`src/rtl/gpr_wport_arb.sv`:
```
// Write-back GPR write-port arbiter: shares the single port between LSU retirement
// and a 2-entry FIFO of muldiv results, with starvation forcing and pending-rd reporting.
module gpr_wport_arb #(
    parameter int STARVE_LIMIT = 4
) (
    input  logic        clk,
    input  logic        rst_n,
    input  logic        ls_valid,
    input  logic        ls_wen,
    input  logic [4:0]  ls_rd,
    input  logic [63:0] ls_data,
    output logic        ls_ready,
    input  logic        md_valid,
    input  logic [4:0]  md_rd,
    input  logic [63:0] md_data,
    output logic        md_ready,
    input  logic [4:0]  rs1,
    input  logic [4:0]  rs2,
    output logic        rs1_pend,
    output logic        rs2_pend,
    output logic        gpr_wen,
    output logic [4:0]  gpr_waddr,
    output logic [63:0] gpr_wdata,
    output logic [1:0]  fifo_cnt
);

    localparam logic [3:0] LIMIT = 4'(STARVE_LIMIT);

    logic [1:0]  cnt;
    logic        hd;
    logic [1:0]  live;
    logic [4:0]  ent_rd   [2];
    logic [63:0] ent_data [2];
    logic [3:0]  starve_cnt;

    logic        tail;
    logic        ls_w;
    logic        head_present;
    logic        head_live;
    logic        force_md;
    logic        pop_dead;
    logic        grant_md;
    logic        grant_ls;
    logic        pop;
    logic        push;
    logic [1:0]  live_next;

    assign tail         = hd ^ cnt[0];
    assign ls_w         = ls_valid & ls_wen & (ls_rd != 5'd0);
    assign head_present = (cnt != 2'd0);
    assign head_live    = head_present & live[hd];
    assign force_md     = head_live & (starve_cnt == LIMIT);
    assign pop_dead     = head_present & ~live[hd];
    assign grant_md     = force_md | (head_live & ~ls_w);
    assign grant_ls     = ls_w & ~force_md;
    assign pop          = pop_dead | grant_md;

    assign md_ready = (cnt != 2'd2);
    assign push     = md_valid & md_ready & (md_rd != 5'd0);
    assign ls_ready = ~force_md;
    assign fifo_cnt = cnt;

    assign gpr_wen   = rst_n & (grant_md | grant_ls);
    assign gpr_waddr = grant_md ? ent_rd[hd]   : ls_rd;
    assign gpr_wdata = grant_md ? ent_data[hd] : ls_data;

    assign rs1_pend = (rs1 != 5'd0) & ((live[0] & (ent_rd[0] == rs1)) | (live[1] & (ent_rd[1] == rs1)));
    assign rs2_pend = (rs2 != 5'd0) & ((live[0] & (ent_rd[0] == rs2)) | (live[1] & (ent_rd[1] == rs2)));

    // The granted LSU write is younger, so any queued result to the same rd is dropped;
    // empty slots always carry live=0 so the pend compare needs no occupancy check.
    always_comb begin
        live_next = live;
        for (int i = 0; i < 2; i++) begin
            if (grant_ls && live[i] && (ent_rd[i] == ls_rd))
                live_next[i] = 1'b0;
        end
        if (pop)
            live_next[hd] = 1'b0;
        if (push)
            live_next[tail] = 1'b1;
    end

    always_ff @(posedge clk) begin
        if (!rst_n) begin
            cnt        <= 2'd0;
            hd         <= 1'b0;
            live       <= 2'b00;
            starve_cnt <= 4'd0;
        end else begin
            cnt  <= cnt + {1'b0, push} - {1'b0, pop};
            hd   <= hd ^ pop;
            live <= live_next;
            if (!head_live || grant_md)
                starve_cnt <= 4'd0;
            else if (starve_cnt != LIMIT)
                starve_cnt <= starve_cnt + 4'd1;
        end
    end

    always_ff @(posedge clk) begin
        if (push) begin
            ent_rd[tail]   <= md_rd;
            ent_data[tail] <= md_data;
        end
    end

endmodule

```
`config.mk`:
```
export PLATFORM = ihp-sg13g2
export DESIGN_NAME = gpr_wport_arb
export DESIGN_NICKNAME = d
export VERILOG_FILES = /design/src/rtl/gpr_wport_arb.sv
export SDC_FILE = /design/constraint.sdc
export NUM_CORES = 1
export LEC_CHECK = 0
export BUFFER_PORTS_ARGS = -buffer_cell sg13g2_buf_2
export CAP_MARGIN = 15
export CORE_MARGIN = 30
export CORE_UTILIZATION = 32
export DETAILED_ROUTE_END_ITERATION = 6
export HOLD_SLACK_MARGIN = 0.06
export PLACE_DENSITY = 0.59
export SLEW_MARGIN = 25
export SYNTH_ARGS = -nofsm -noshare
export SYNTH_HDL_FRONTEND = slang
export SYNTH_SLANG_ARGS = --single-unit
```
`constraint.sdc`:
```
create_clock -name clk -period 1.8 [get_ports clk]
set_clock_uncertainty 0.1 [all_clocks]
set_input_delay 0.45 -clock clk [delete_from_list [all_inputs] [get_ports clk]]
set_output_delay 0.45 -clock clk [all_outputs]
set_load 0.02 [all_outputs]
```
* After elaboration in Yosys (flattened, before gate mapping)
Memory sizes are Yosys's and may differ from the RTL's. A register that Yosys moved wholly into a read port is not among the register bits.
Index checks and enable logic that the tools add are counted.
** Operators by class
- Shift operators :: 0
- Reductions and logical operators :: 14
- Multipliers :: 0
- Divide/modulo/power cells :: 0
- Multiplexer cells :: 16
- Equality and inequality tests :: 9
- Bitwise logic cells :: 30
- $lt $le $gt $ge :: 4
- Add/subtract/negate cells :: 3
** Operators with widths (count)
- two-way mux 64 bit :: 1
- equality test 5 bit :: 6
- nonzero test 5 bit :: 4
- AND 1 bit :: 16
- two-way mux 1 bit :: 10
- logical AND 1 bit :: 6
- two-way mux 5 bit :: 1
- OR 1 bit :: 5
- adder 4 x 1 -> 4 bit, second input constant :: 1
- equality test 4 x 3 -> 1 bit, second input constant :: 1
- < comparator 1 x 2 -> 1 bit, second input constant :: 2
- two-way mux 2 bit :: 2
- != test 4 x 3 -> 1 bit, second input constant :: 1
- NOT 1 bit :: 4
- adder 2 x 1 -> 2 bit :: 1
- AND 2 bit :: 1
- demux 1 bit (select 1 bit) :: 2
- >= comparator 1 bit, second input constant :: 2
- != test 2 bit, second input constant :: 1
- NOT 2 bit :: 1
- OR 2 bit :: 1
- nonzero test 2 bit :: 1
- OR reduction 2 bit :: 1
- subtractor 2 x 1 -> 2 bit :: 1
- other kinds (3) :: 4
** Storage, ports and cells
- Latch bits :: 0
- Bits in read-only memories :: 0
- RAM bits :: 138
- Register bits after elaboration :: 9
- Output and inout bits :: 76
- Input bits :: 153
- Logic and storage cells :: 82
- Memories :: 2
** Memory list
- ent_data :: words 2, bits a word 64, read ports 1, clocked after memory_dff 1, wr ports 1, line 33 : logic [63:0] ent_data [2];
- ent_rd :: words 2, bits a word 5, read ports 3, clocked after memory_dff 1, wr ports 1, line 32 : logic [4:0] ent_rd [2];

* Longest topological paths before layout
Gate-level depths: netlist of the first run.
- Depth after elaboration :: 13
- Gate-level depth with buffers :: 10
- Depth with buffers taken out :: 5

* Worst setup path after synthesis of the first run
No wires, ideal clock.
- Path type :: input to output
- From :: input port ls_rd[2]
- To :: output port gpr_wdata[10]
- Data arrival time :: 1.349 ns
- Slack :: -0.099 ns
- Buffers on the path :: 4
- Stages :: 8
- Required time :: 1.250 ns
- Path through :: nor4_2 -> a221oi_1 -> buf_4 -> nand2b_1 -> buf_4 -> buf_16 -> buf_8 -> o21ai_1
** On the way
- Longest elaborated chain between the ends :: 6
** Ends and longest elaborated chain
- from (decl) :: line 10 : input logic [4:0] ls_rd,
- nonzero test 5 bit :: line 49 : assign ls_w = ls_valid & ls_wen & (ls_rd != 5'd0);
- AND 1 bit :: line 49
- NOT 1 bit :: line 54 : assign grant_md = force_md | (head_live & ~ls_w);
- AND 1 bit :: line 54
- OR 1 bit :: line 54
- two-way mux 64 bit :: line 65 : assign gpr_wdata = grant_md ? ent_data[hd] : ls_data;
- to (decl) :: line 23 : output logic [63:0] gpr_wdata,
Every way passes these cells.

* Worst setup path after layout of the first run
- From :: input port ls_rd[0]
- To :: output port gpr_wdata[36]
The elaborated chain is that of the path after synthesis.

==> results_dict.tcl, run 1 <==
set metrics [dict create \
    ys_seq_elements 148 \
    ys_seq_area_frac 0.505 \
    via_per_inst 5.13 \
    die_w_um 272 \
    critPathSlowestCell "nor4_2" \
    portBuffers 228 \
    critical-path-top-delay-family "buffers and inverters" \
    num_antenna_cells 0 \
    cts_buffers 49 \
    synth_area_leaders "dfrbpq_1, mux2_1, a21oi_1" \
    drv_fanout 1 \
    placed_cell_area_mm2 0.0178 \
    rsz0062_at_grt "true" \
    post-synth-top-count-cell "dfrbpq_1" \
    rr_worst_depth 8 \
    timing.rr.end "ent_data[1][36]" \
    first_iter_violations 231 \
    drive_above_1_share 0.325 \
    nFillCells 2565 \
    min_from "md_data[53]" \
    ys.flop_type "dfrbpq_1" \
    drcViolationCount 0 \
    cap_viol_max_count 0 \
    ys_warn_count 1 \
    seqCellArea_mm2 0.00727 \
    clock_latency_ns 0.37 \
    synth_area_leader_cell "dfrbpq_1" \
    place_hpwl_mm 27.5 \
    hold_path_class "in2reg" \
    p_int_mw 9.42 \
    finalCritPeriodShare 1.15 \
    finalSetupViolCount 69 \
    p_sw_mw 2.38 \
    crit_end "gpr_wdata[36]" \
    crit_type "in2out" \
    grtUsageTotal 0.0593 \
    cp-start-kind "input pin" \
    syn_inst 738 \
    final.min_clock_period_ns 2.07 \
    wl_metal2_mm 18.3 \
    p_per_area_mw_per_mm2 574 \
    synth.distinct_cells 32 \
    htreeDepth 5 \
    worst_slack_ns -0.268 \
    routed_wl_mm 34.3 \
    postSynthAreaPerCell_um2 19.5 \
    swShare 0.201 \
    slew_viol_final 0 \
    clkSinkCount 148 \
    ant_nets 0 \
    r2r-start "fifo_cnt[0]" \
    metal4_length_um 399 \
    cp.required_ns 1.25 \
    synth_top_area_share 0.505 \
    post_drt_wl_per_cell_um 27.6 \
    slew_headroom 0.912 \
    crit_cells 9 \
    violations "max-fanout violations, negative setup slack" \
    place_inst 1165 \
    row_count 55 \
    worst_setup_path_end_kind "output pin" \
    n_tap_cell 0 \
    startpoint "ls_rd[0]" \
    netlist_top_cells_count "dfrbpq_1, mux2_1, nand2_1, a21oi_1, o21ai_1" \
    final_cells 1244 \
    max-clock-path-buffers 3 \
    max_freq_ghz 0.483 \
    antenna_found_initial 0 \
    worst_slew_pin_slew_ns 0.222 \
    wl_metal3_mm 15.5 \
    grt_first_pass_wirelength_mm 49.0 \
    status "finished with violations" \
    grt_pass1_vias 6864 \
    seq_power_share 0.493 \
    multi_input_area_mm2 0.00626 \
    vdd_drop_max_mv 6.18 \
    path_buf_inv 5 \
    syn_area_mm2 0.0144 \
    p_total_mw 11.8 \
    initial_utilization 0.327 \
    grt_max_degree 17 \
    area.growth.synth_to_final_pct 43.2 \
    cts-root-buf "buf_8" \
    clk_transition_reported_paths_ns 0.03 \
    cp_max_fo 8 \
    die-area_mm2 0.0739 \
    cts_tree "built" \
    vias 6385 \
    first_pass_iters 4 \
    finalHoldViolations 0 \
    slowest_delay_ns 0.18 \
    worstPathArrival_ns 1.52 \
    final_area_mm2 0.0206 \
    combinationalPowerShare 0.182 \
    core_mm2 0.0439 \
    die_h_um 272 \
    routabilityCongestion 0.563 \
    clockPowerShare 0.325 \
    leakage_nw 1630 \
    worstPathCellList "buf_16 > nor4_2 > a221oi_1 > nand2b_2 > buf_8 > buf_16 > buf_8 > o21ai_1 > buf_2" \
    ios 229 \
    fin_nets 1387 \
    reg2reg_slack_ns 0.41 \
    overflow 0 \
]
==> final cells by class <==
cell class	instances	share of cell area
timing repair buffer	359	0.212
multi-input combinational	521	0.304
inverter	7	0.00185
clock inverter	12	0.00318
sequential	148	0.354
clock buffer	49	0.0732
tie	148	0.0522
==> kinds of logic (layout without fill, tap and decap cells) <==
| group | count (synthesis) | in the layout | share of synthesized area |
|---|---|---|---|
| other cells | 1 | 148 | 0.000506 |
| simple gates | 192 | 192 | 0.113 |
| mux | 139 | 139 | 0.176 |
| xor+xnor | 34 | 34 | 0.0344 |
| buf+inv | 68 | 427 | 0.0708 |
| compound gates | 156 | 156 | 0.101 |
| flops | 148 | 148 | 0.505 |
==> how the worst min path moves through the flow <==
stage          slack [ns]         endpoint  depth (start not counted)
2_1_floorplan        0.19    starve_cnt[0]                          1
3_3_place_gp         0.21  ent_data[0][13]                          1
3_5_place_dp         0.21  ent_data[0][59]                          1
4_1_cts              0.14  ent_data[0][23]                          2
5_1_grt              0.14  ent_data[0][23]                          2
6_report             0.18  ent_data[1][53]                          2
==> layout by cell type (no fill, tap or decap), drive strengths merged <==
cell	Yosys	layout
a21o	2	2
a21oi	75	75
a221oi	2	2
a22oi	3	3
and2	3	3
and3	1	1
and4	1	1
buf	61	408
dfrbpq	148	148
inv	7	19
mux2	139	139
nand2	78	78
nand2b	1	1
nand3	11	11
nand4	1	1
nor2	10	10
nor2b	72	72
nor3	4	4
nor4	8	8
o21ai	74	74
or2	1	1
or3	1	1
tiehi	1	148
xnor2	11	11
xor2	23	23
==> metal layers <==
| metal | share of wire | track usage |
|---|---|---|
| Metal4 | 0.012 | 0 |
| Metal2 | 0.53 | 0.141 |
| Metal3 | 0.45 | 0.100 |
| Metal5 | 0 | 0 |
==> power groups by stage <==
stage	Sequential (mW)	Combinational [mW]	Clock, mW
after floorplan	5.72	1.48	0
after global placement	5.86	1.94	0
after detailed placement	5.87	1.96	0
after CTS	5.84	2.08	3.90
after global routing	5.89	2.35	4.06
final	5.82	2.15	3.84
==> registers in the layout, summed over array words and instances (netlist names), named ones only <==
name / count
ent_data: 128
live: 2
ent_rd: 10
fifo_cnt: 2
hd: 1
starve_cnt: 4
==> metrics by stage <==
| stage | hold WS [ns] | utilization | setup slack [ns] | TNS [ns] |
|---|---|---|---|---|
| 4_1_cts | 0.145 | 0.457 | -0.306 | -18.47 |
| 2_1_floorplan | 0.187 | - | -0.0908 | -5.58 |
| 6_report | 0.179 | 0.468 | -0.268 | -15.13 |
| 5_1_grt | 0.135 | 0.468 | -0.369 | -22.60 |
| 3_5_place_dp | 0.208 | 0.406 | -0.333 | -19.18 |
| 3_3_place_gp | 0.206 | 0.406 | -0.294 | -17.27 |
==> worst register-to-register path, stage delays in order (launching register included) <==
cell      delay, ns
dfrbpq_1       0.17
buf_1          0.14
nor2_1         0.16
mux2_1         0.14
nand2_1        0.11
buf_8          0.12
buf_2          0.10
buf_8          0.10
mux2_1         0.14
==> repair_timing <==
item / 4_1_cts / 5_1_grt
setup buffers: 14 / 4
resized for setup: 69 / 59
endpoints found under the setup margin: 71 / 71
pin swaps: 14 / 24
hold buffers: 0 / 0
(Power assumes the default switching activity.)
==> run 2: changes to the inputs <==
--- a/config.mk
+++ b/config.mk
@@ -12,7 +12,8 @@
 export DETAILED_ROUTE_END_ITERATION = 6
 export HOLD_SLACK_MARGIN = 0.06
 export PLACE_DENSITY = 0.59
-export SLEW_MARGIN = 25
+export SKIP_LAST_GASP = 1
+export SLEW_MARGIN = 20
 export SYNTH_ARGS = -nofsm -noshare
 export SYNTH_HDL_FRONTEND = slang
 export SYNTH_SLANG_ARGS = --single-unit
==> run 2 against run 1 <==
Compared with the run above:
- the run still ends with max-fanout violations, negative setup slack unresolved
- global-route usage stayed put
- final cell count unchanged
- count of clock-buffer cells in the layout did not move
- via count about the same
- highest routed layer unchanged
- core utilization hardly changed
- critical endpoint unchanged
- critical path depth unchanged
- combinational power hardly changed
- maximum frequency barely moved
- first-iteration DRC count grew 0.87%
- sequential share of layout area barely moved
- register-to-register slack barely moved
- sequential power about the same
==> results_dict.tcl, run 2 (synthesis results as in run 1) <==
set metrics [dict create \
    die_h_um 272 \
    cts-root-buf "buf_8" \
    cts_buffers 49 \
    area.growth.synth_to_final_pct 43.2 \
    violations "max-fanout violations, negative setup slack" \
    cap_viol_max_count 0 \
    clkSinkCount 148 \
    row_count 55 \
    largest_registers "ent_data (128), ent_rd (10), starve_cnt (4)" \
    leakage_nw 1630 \
    cp_max_fo 8 \
    fin_nets 1387 \
    mostFrequentLayoutCells "buf_2, tiehi, mux2_1" \
    core_mm2 0.0439 \
    rsz0062_at_grt "true" \
    overflow 0 \
    cp-start-kind "input pin" \
    ant_nets 0 \
    antenna_found_initial 0 \
    grt_pass1_vias 6864 \
    regMostFlops "ent_data" \
    max-clock-path-buffers 3 \
    finalCritPeriodShare 1.15 \
    grt_first_pass_wirelength_mm 49.0 \
    routabilityCongestion 0.563 \
    finalSetupViolCount 69 \
    p_total_mw 11.8 \
    crit_type "in2out" \
    post_drt_wl_per_cell_um 27.6 \
    cp.required_ns 1.25 \
    final_common_cell "buf_2" \
    via_per_inst 5.13 \
    n_tap_cell 0 \
    final_area_mm2 0.0206 \
    htreeDepth 5 \
    grtUsageTotal 0.0593 \
    drive_above_1_share 0.322 \
    max_freq_ghz 0.484 \
    die-area_mm2 0.0739 \
    slew_headroom 0.912 \
    vias 6383 \
    initial_utilization 0.327 \
    clock_latency_ns 0.37 \
    grt_max_degree 17 \
    status "finished with violations" \
    routed_wl_mm 34.3 \
    die_w_um 272 \
    worstPathArrival_ns 1.52 \
    vdd_drop_max_mv 6.18 \
    drcViolationCount 0 \
    largest_reg_flops 128 \
    cts_tree "built" \
    holdBufCountCts 0 \
    drv_fanout 1 \
    portBuffers 228 \
    num_antenna_cells 0 \
    place_hpwl_mm 27.5 \
    first_pass_iters 4 \
    worst_slew_pin_slew_ns 0.221 \
    hold_path_class "in2reg" \
    clk_transition_reported_paths_ns 0.03 \
    hold_slack_ns 0.178 \
    p_per_area_mw_per_mm2 574 \
    worst_setup_path_end_kind "output pin" \
    worst_slack_ns -0.266 \
    seqCellArea_mm2 0.00727 \
    multi_input_area_mm2 0.00625 \
    placed_cell_area_mm2 0.0178 \
    finalHoldViolations 0 \
    slew_viol_final 0 \
    first_iter_violations 233 \
    nFillCells 2564 \
    final.min_clock_period_ns 2.07 \
    ios 229 \
]
## run 2: per-stage QoR
step | setup TNS [ns] | worst slack, ns | utilization | cells
finish | -15.00 | -0.266 | 0.468 | 1244
global route | -22.62 | -0.369 | 0.468 | 1244
CTS | -18.47 | -0.306 | 0.457 | 1240
detailed placement | -19.18 | -0.333 | 0.406 | 1165
global placement | -17.27 | -0.294 | 0.406 | 1165
floorplan | -5.58 | -0.0908 | - | 885
## run 2: final timing paths
check / from / endpoint / slack [ns] / cells past startpoint
worst max register to register: fifo_cnt[0] / ent_data[1][36] / 0.42 / 8
worst min register to register: ent_data[0][27] / ent_data[0][27] / 0.21 / 1
worst min-delay path: md_data[53] / ent_data[1][53] / 0.18 / 2
worst max-delay path: ls_rd[0] / gpr_wdata[36] / -0.27 / 9
## run 2: routing by layer
| metal | track usage | vias to the layer above | wire length (um) |
|---|---|---|---|
| Metal5 | 0 | - | 0 |
| Metal4 | 0 | 0 | 360 |
| Metal3 | 0.100 | 46 | 15600 |
| Metal2 | 0.141 | 2814 | 18400 |
| Metal1 | - | 3523 | - |
## run 2: worst max-delay path, cell delays in order
cell and delay, ns:
buf_16 0.06, nor4_2 0.18, a221oi_1 0.12, nand2b_2 0.16, buf_8 0.12, buf_16 0.10
buf_8 0.07, o21ai_1 0.11, buf_2 0.14
## run 2: layout make-up
class,instances,share of cell area
inverters,7,0.00185
flip-flops and latches,148,0.354
tie cells,148,0.0523
clock inverters,12,0.00318
clock buffers,49,0.0732
multi-input cells,521,0.304
repair buffers,359,0.212
## run 2: power by group
part           switching [mW]  internal [mW]
Clock                    1.18           2.65
Sequential              0.285           5.53
Combinational           0.907           1.24
## run 2: what timing repair did
item | CTS | global route
setup endpoints to repair | 71 | 71
gates resized for setup | 66 | 59
endpoints found under the hold margin | 0 | 0
pin swaps | 14 | 24
setup buffers | 14 | 4
==> run 3: changes to the inputs <==
--- a/config.mk
+++ b/config.mk
@@ -11,7 +11,7 @@
 export CORE_UTILIZATION = 32
 export DETAILED_ROUTE_END_ITERATION = 6
 export HOLD_SLACK_MARGIN = 0.06
-export PLACE_DENSITY = 0.59
+export PLACE_DENSITY_LB_ADDON = 0.12
 export SKIP_LAST_GASP = 1
 export SLEW_MARGIN = 20
 export SYNTH_ARGS = -nofsm -noshare
==> run 3 against run 2 <==
Compared with the run above:
- the run still ends with max-fanout violations, negative setup slack unresolved
- critical path depth did not move
- register-to-register slack got worse by 0.17 ns
- global-route usage barely moved
- first-iteration DRC count fell by 24%
- maximum frequency rose by 2.9%
- wire length fell by 2.5%
- power barely moved
- worst hold slack got worse by 0.014 ns
- sequential power barely moved
- count of clock-buffer cells in the layout did not move
- sequential share of layout area fell by 0.36 points
- flip-flop and latch count did not move
- critical endpoint is now gpr_wdata[22]
==> results_dict.tcl, run 3 (synthesis results as in run 1) <==
set metrics [dict create \
    final_common_cell "buf_2" \
    ios 229 \
    p_total_mw 11.8 \
    finalSetupViolCount 69 \
    largest_registers "ent_data (128), ent_rd (10), starve_cnt (4)" \
    fin_nets 1386 \
    cts_buffers 49 \
    vdd_drop_max_mv 7.92 \
    fin_tns_setup_ns -12.18 \
    swShare 0.200 \
    routed_wl_mm 33.4 \
    post_drt_wl_per_cell_um 26.9 \
    cp-start-kind "input pin" \
    slew_headroom 0.916 \
    p_per_area_mw_per_mm2 568 \
    worst_setup_path_end_kind "output pin" \
    p_int_mw 9.44 \
    die-area_mm2 0.0739 \
    n_tap_cell 0 \
    max_freq_ghz 0.498 \
    cp_max_fo 8 \
    portBuffers 228 \
    grt_pass1_vias 6948 \
    hold_slack_ns 0.164 \
    clock_latency_ns 0.38 \
    die_w_um 272 \
    cts_tree "built" \
    status "finished with violations" \
    hold_path_class "in2reg" \
    grt_max_degree 17 \
    regMostFlops "ent_data" \
    violations "max-fanout violations, negative setup slack" \
    cap_viol_max_count 0 \
    worst_slew_pin_slew_ns 0.210 \
    cts-root-buf "buf_8" \
    drive_above_1_share 0.345 \
    clkSinkCount 148 \
    max-clock-path-buffers 3 \
    p_sw_mw 2.35 \
    holdBufCountCts 0 \
    clk_transition_reported_paths_ns 0.03 \
    rsz0062_at_grt "true" \
    vias 6141 \
    row_count 55 \
    clockPowerShare 0.325 \
    first_iter_violations 178 \
    first_pass_iters 4 \
    cp.required_ns 1.25 \
    worst_slack_ns -0.208 \
    worstPathArrival_ns 1.46 \
    grtUsageTotal 0.0595 \
    antenna_found_initial 0 \
    routabilityCongestion 0.549 \
    die_h_um 272 \
    htreeDepth 5 \
    initial_utilization 0.327 \
    ant_nets 0 \
    final_cells 1243 \
    place_inst 1165 \
    grt_first_pass_wirelength_mm 49.2 \
    drcViolationCount 0 \
    crit_type "in2out" \
    leakage_nw 1600 \
    via_per_inst 4.94 \
    core_mm2 0.0439 \
    largest_reg_flops 128 \
    finalCritPeriodShare 1.12 \
    seq_power_share 0.495 \
    area.growth.synth_to_final_pct 44.7 \
    num_antenna_cells 0 \
    overflow 0 \
    mostFrequentLayoutCells "buf_2, tiehi, mux2_1" \
    slew_viol_final 0 \
    final.min_clock_period_ns 2.01 \
    place_hpwl_mm 26.6 \
    drv_fanout 1 \
    finalHoldViolations 0 \
    combinationalPowerShare 0.179 \
]
## run 3: cell count changes in the layout (fill, tap and decap cells not counted), moves of 2 or more
| cell | change |
|---|---|
| buf_8 | -4 |
| dfrbpq_2 | +2 |
| nand2_2 | +23 |
| nand2_1 | -23 |
| buf_16 | +5 |
| buf_4 | +3 |
| buf_1 | -5 |
| dfrbpq_1 | -2 |
## run 3: timing repair
action,CTS,global route
pin swaps,17,42
setup buffers,23,6
endpoints found under the setup margin,71,80
resized for setup,78,64
## run 3: critical path, stage by stage
cell      delay, ns
buf_8          0.06
nor4_2         0.15
a221oi_1       0.12
nand2b_2       0.16
buf_8          0.11
buf_16         0.10
buf_16         0.08
o21ai_1        0.09
buf_2          0.13
## run 3: path summary, 6_finish.rpt
kind | startpoint | to | slack [ns] | cells past startpoint
min reg2reg | ent_data[0][28] | ent_data[0][28] | 0.21 | 1
min | md_data[7] | ent_data[1][7] | 0.16 | 2
max reg2reg | starve_cnt[2] | flop | 0.25 | 12
max | ls_rd[2] | gpr_wdata[22] | -0.21 | 9
## run 3: per-layer routing
metal   routed length (um)  track usage  vias to the layer above
Metal5                   0            0                        -
Metal4                 357      0.00187                        0
Metal1                   -            -                     3508
Metal2               17300        0.136                     2606
Metal3               15800        0.104                       27
## run 3: area by class of cell
class | instances | area (um2)
tie cells | 148 | 1070
fillers | 2612 | 23100
clock buffers | 49 | 1500
clock inverters | 12 | 65.3
multi-input cells | 521 | 6330
repair buffers | 358 | 4490
flip-flops and latches | 148 | 7270
inverters | 7 | 38.1
## run 3: power by group through the flow
stage | Sequential, mW | Combinational, mW | Clock (mW)
floorplan | 5.72 | 1.48 | 0
global placement | 5.87 | 1.96 | 0
detailed placement | 5.88 | 1.96 | 0
CTS | 5.86 | 2.06 | 3.92
global route | 5.92 | 2.33 | 4.11
finish | 5.84 | 2.12 | 3.84
## run 3: through the flow
step                 util  area [um2]  setup slack (ns)
floorplan               -       15400           -0.0908
global placement    0.408       17900            -0.186
detailed placement  0.408       17900            -0.209
CTS                 0.461       20300            -0.268
global route        0.473       20800            -0.352
finish              0.473       20800            -0.208
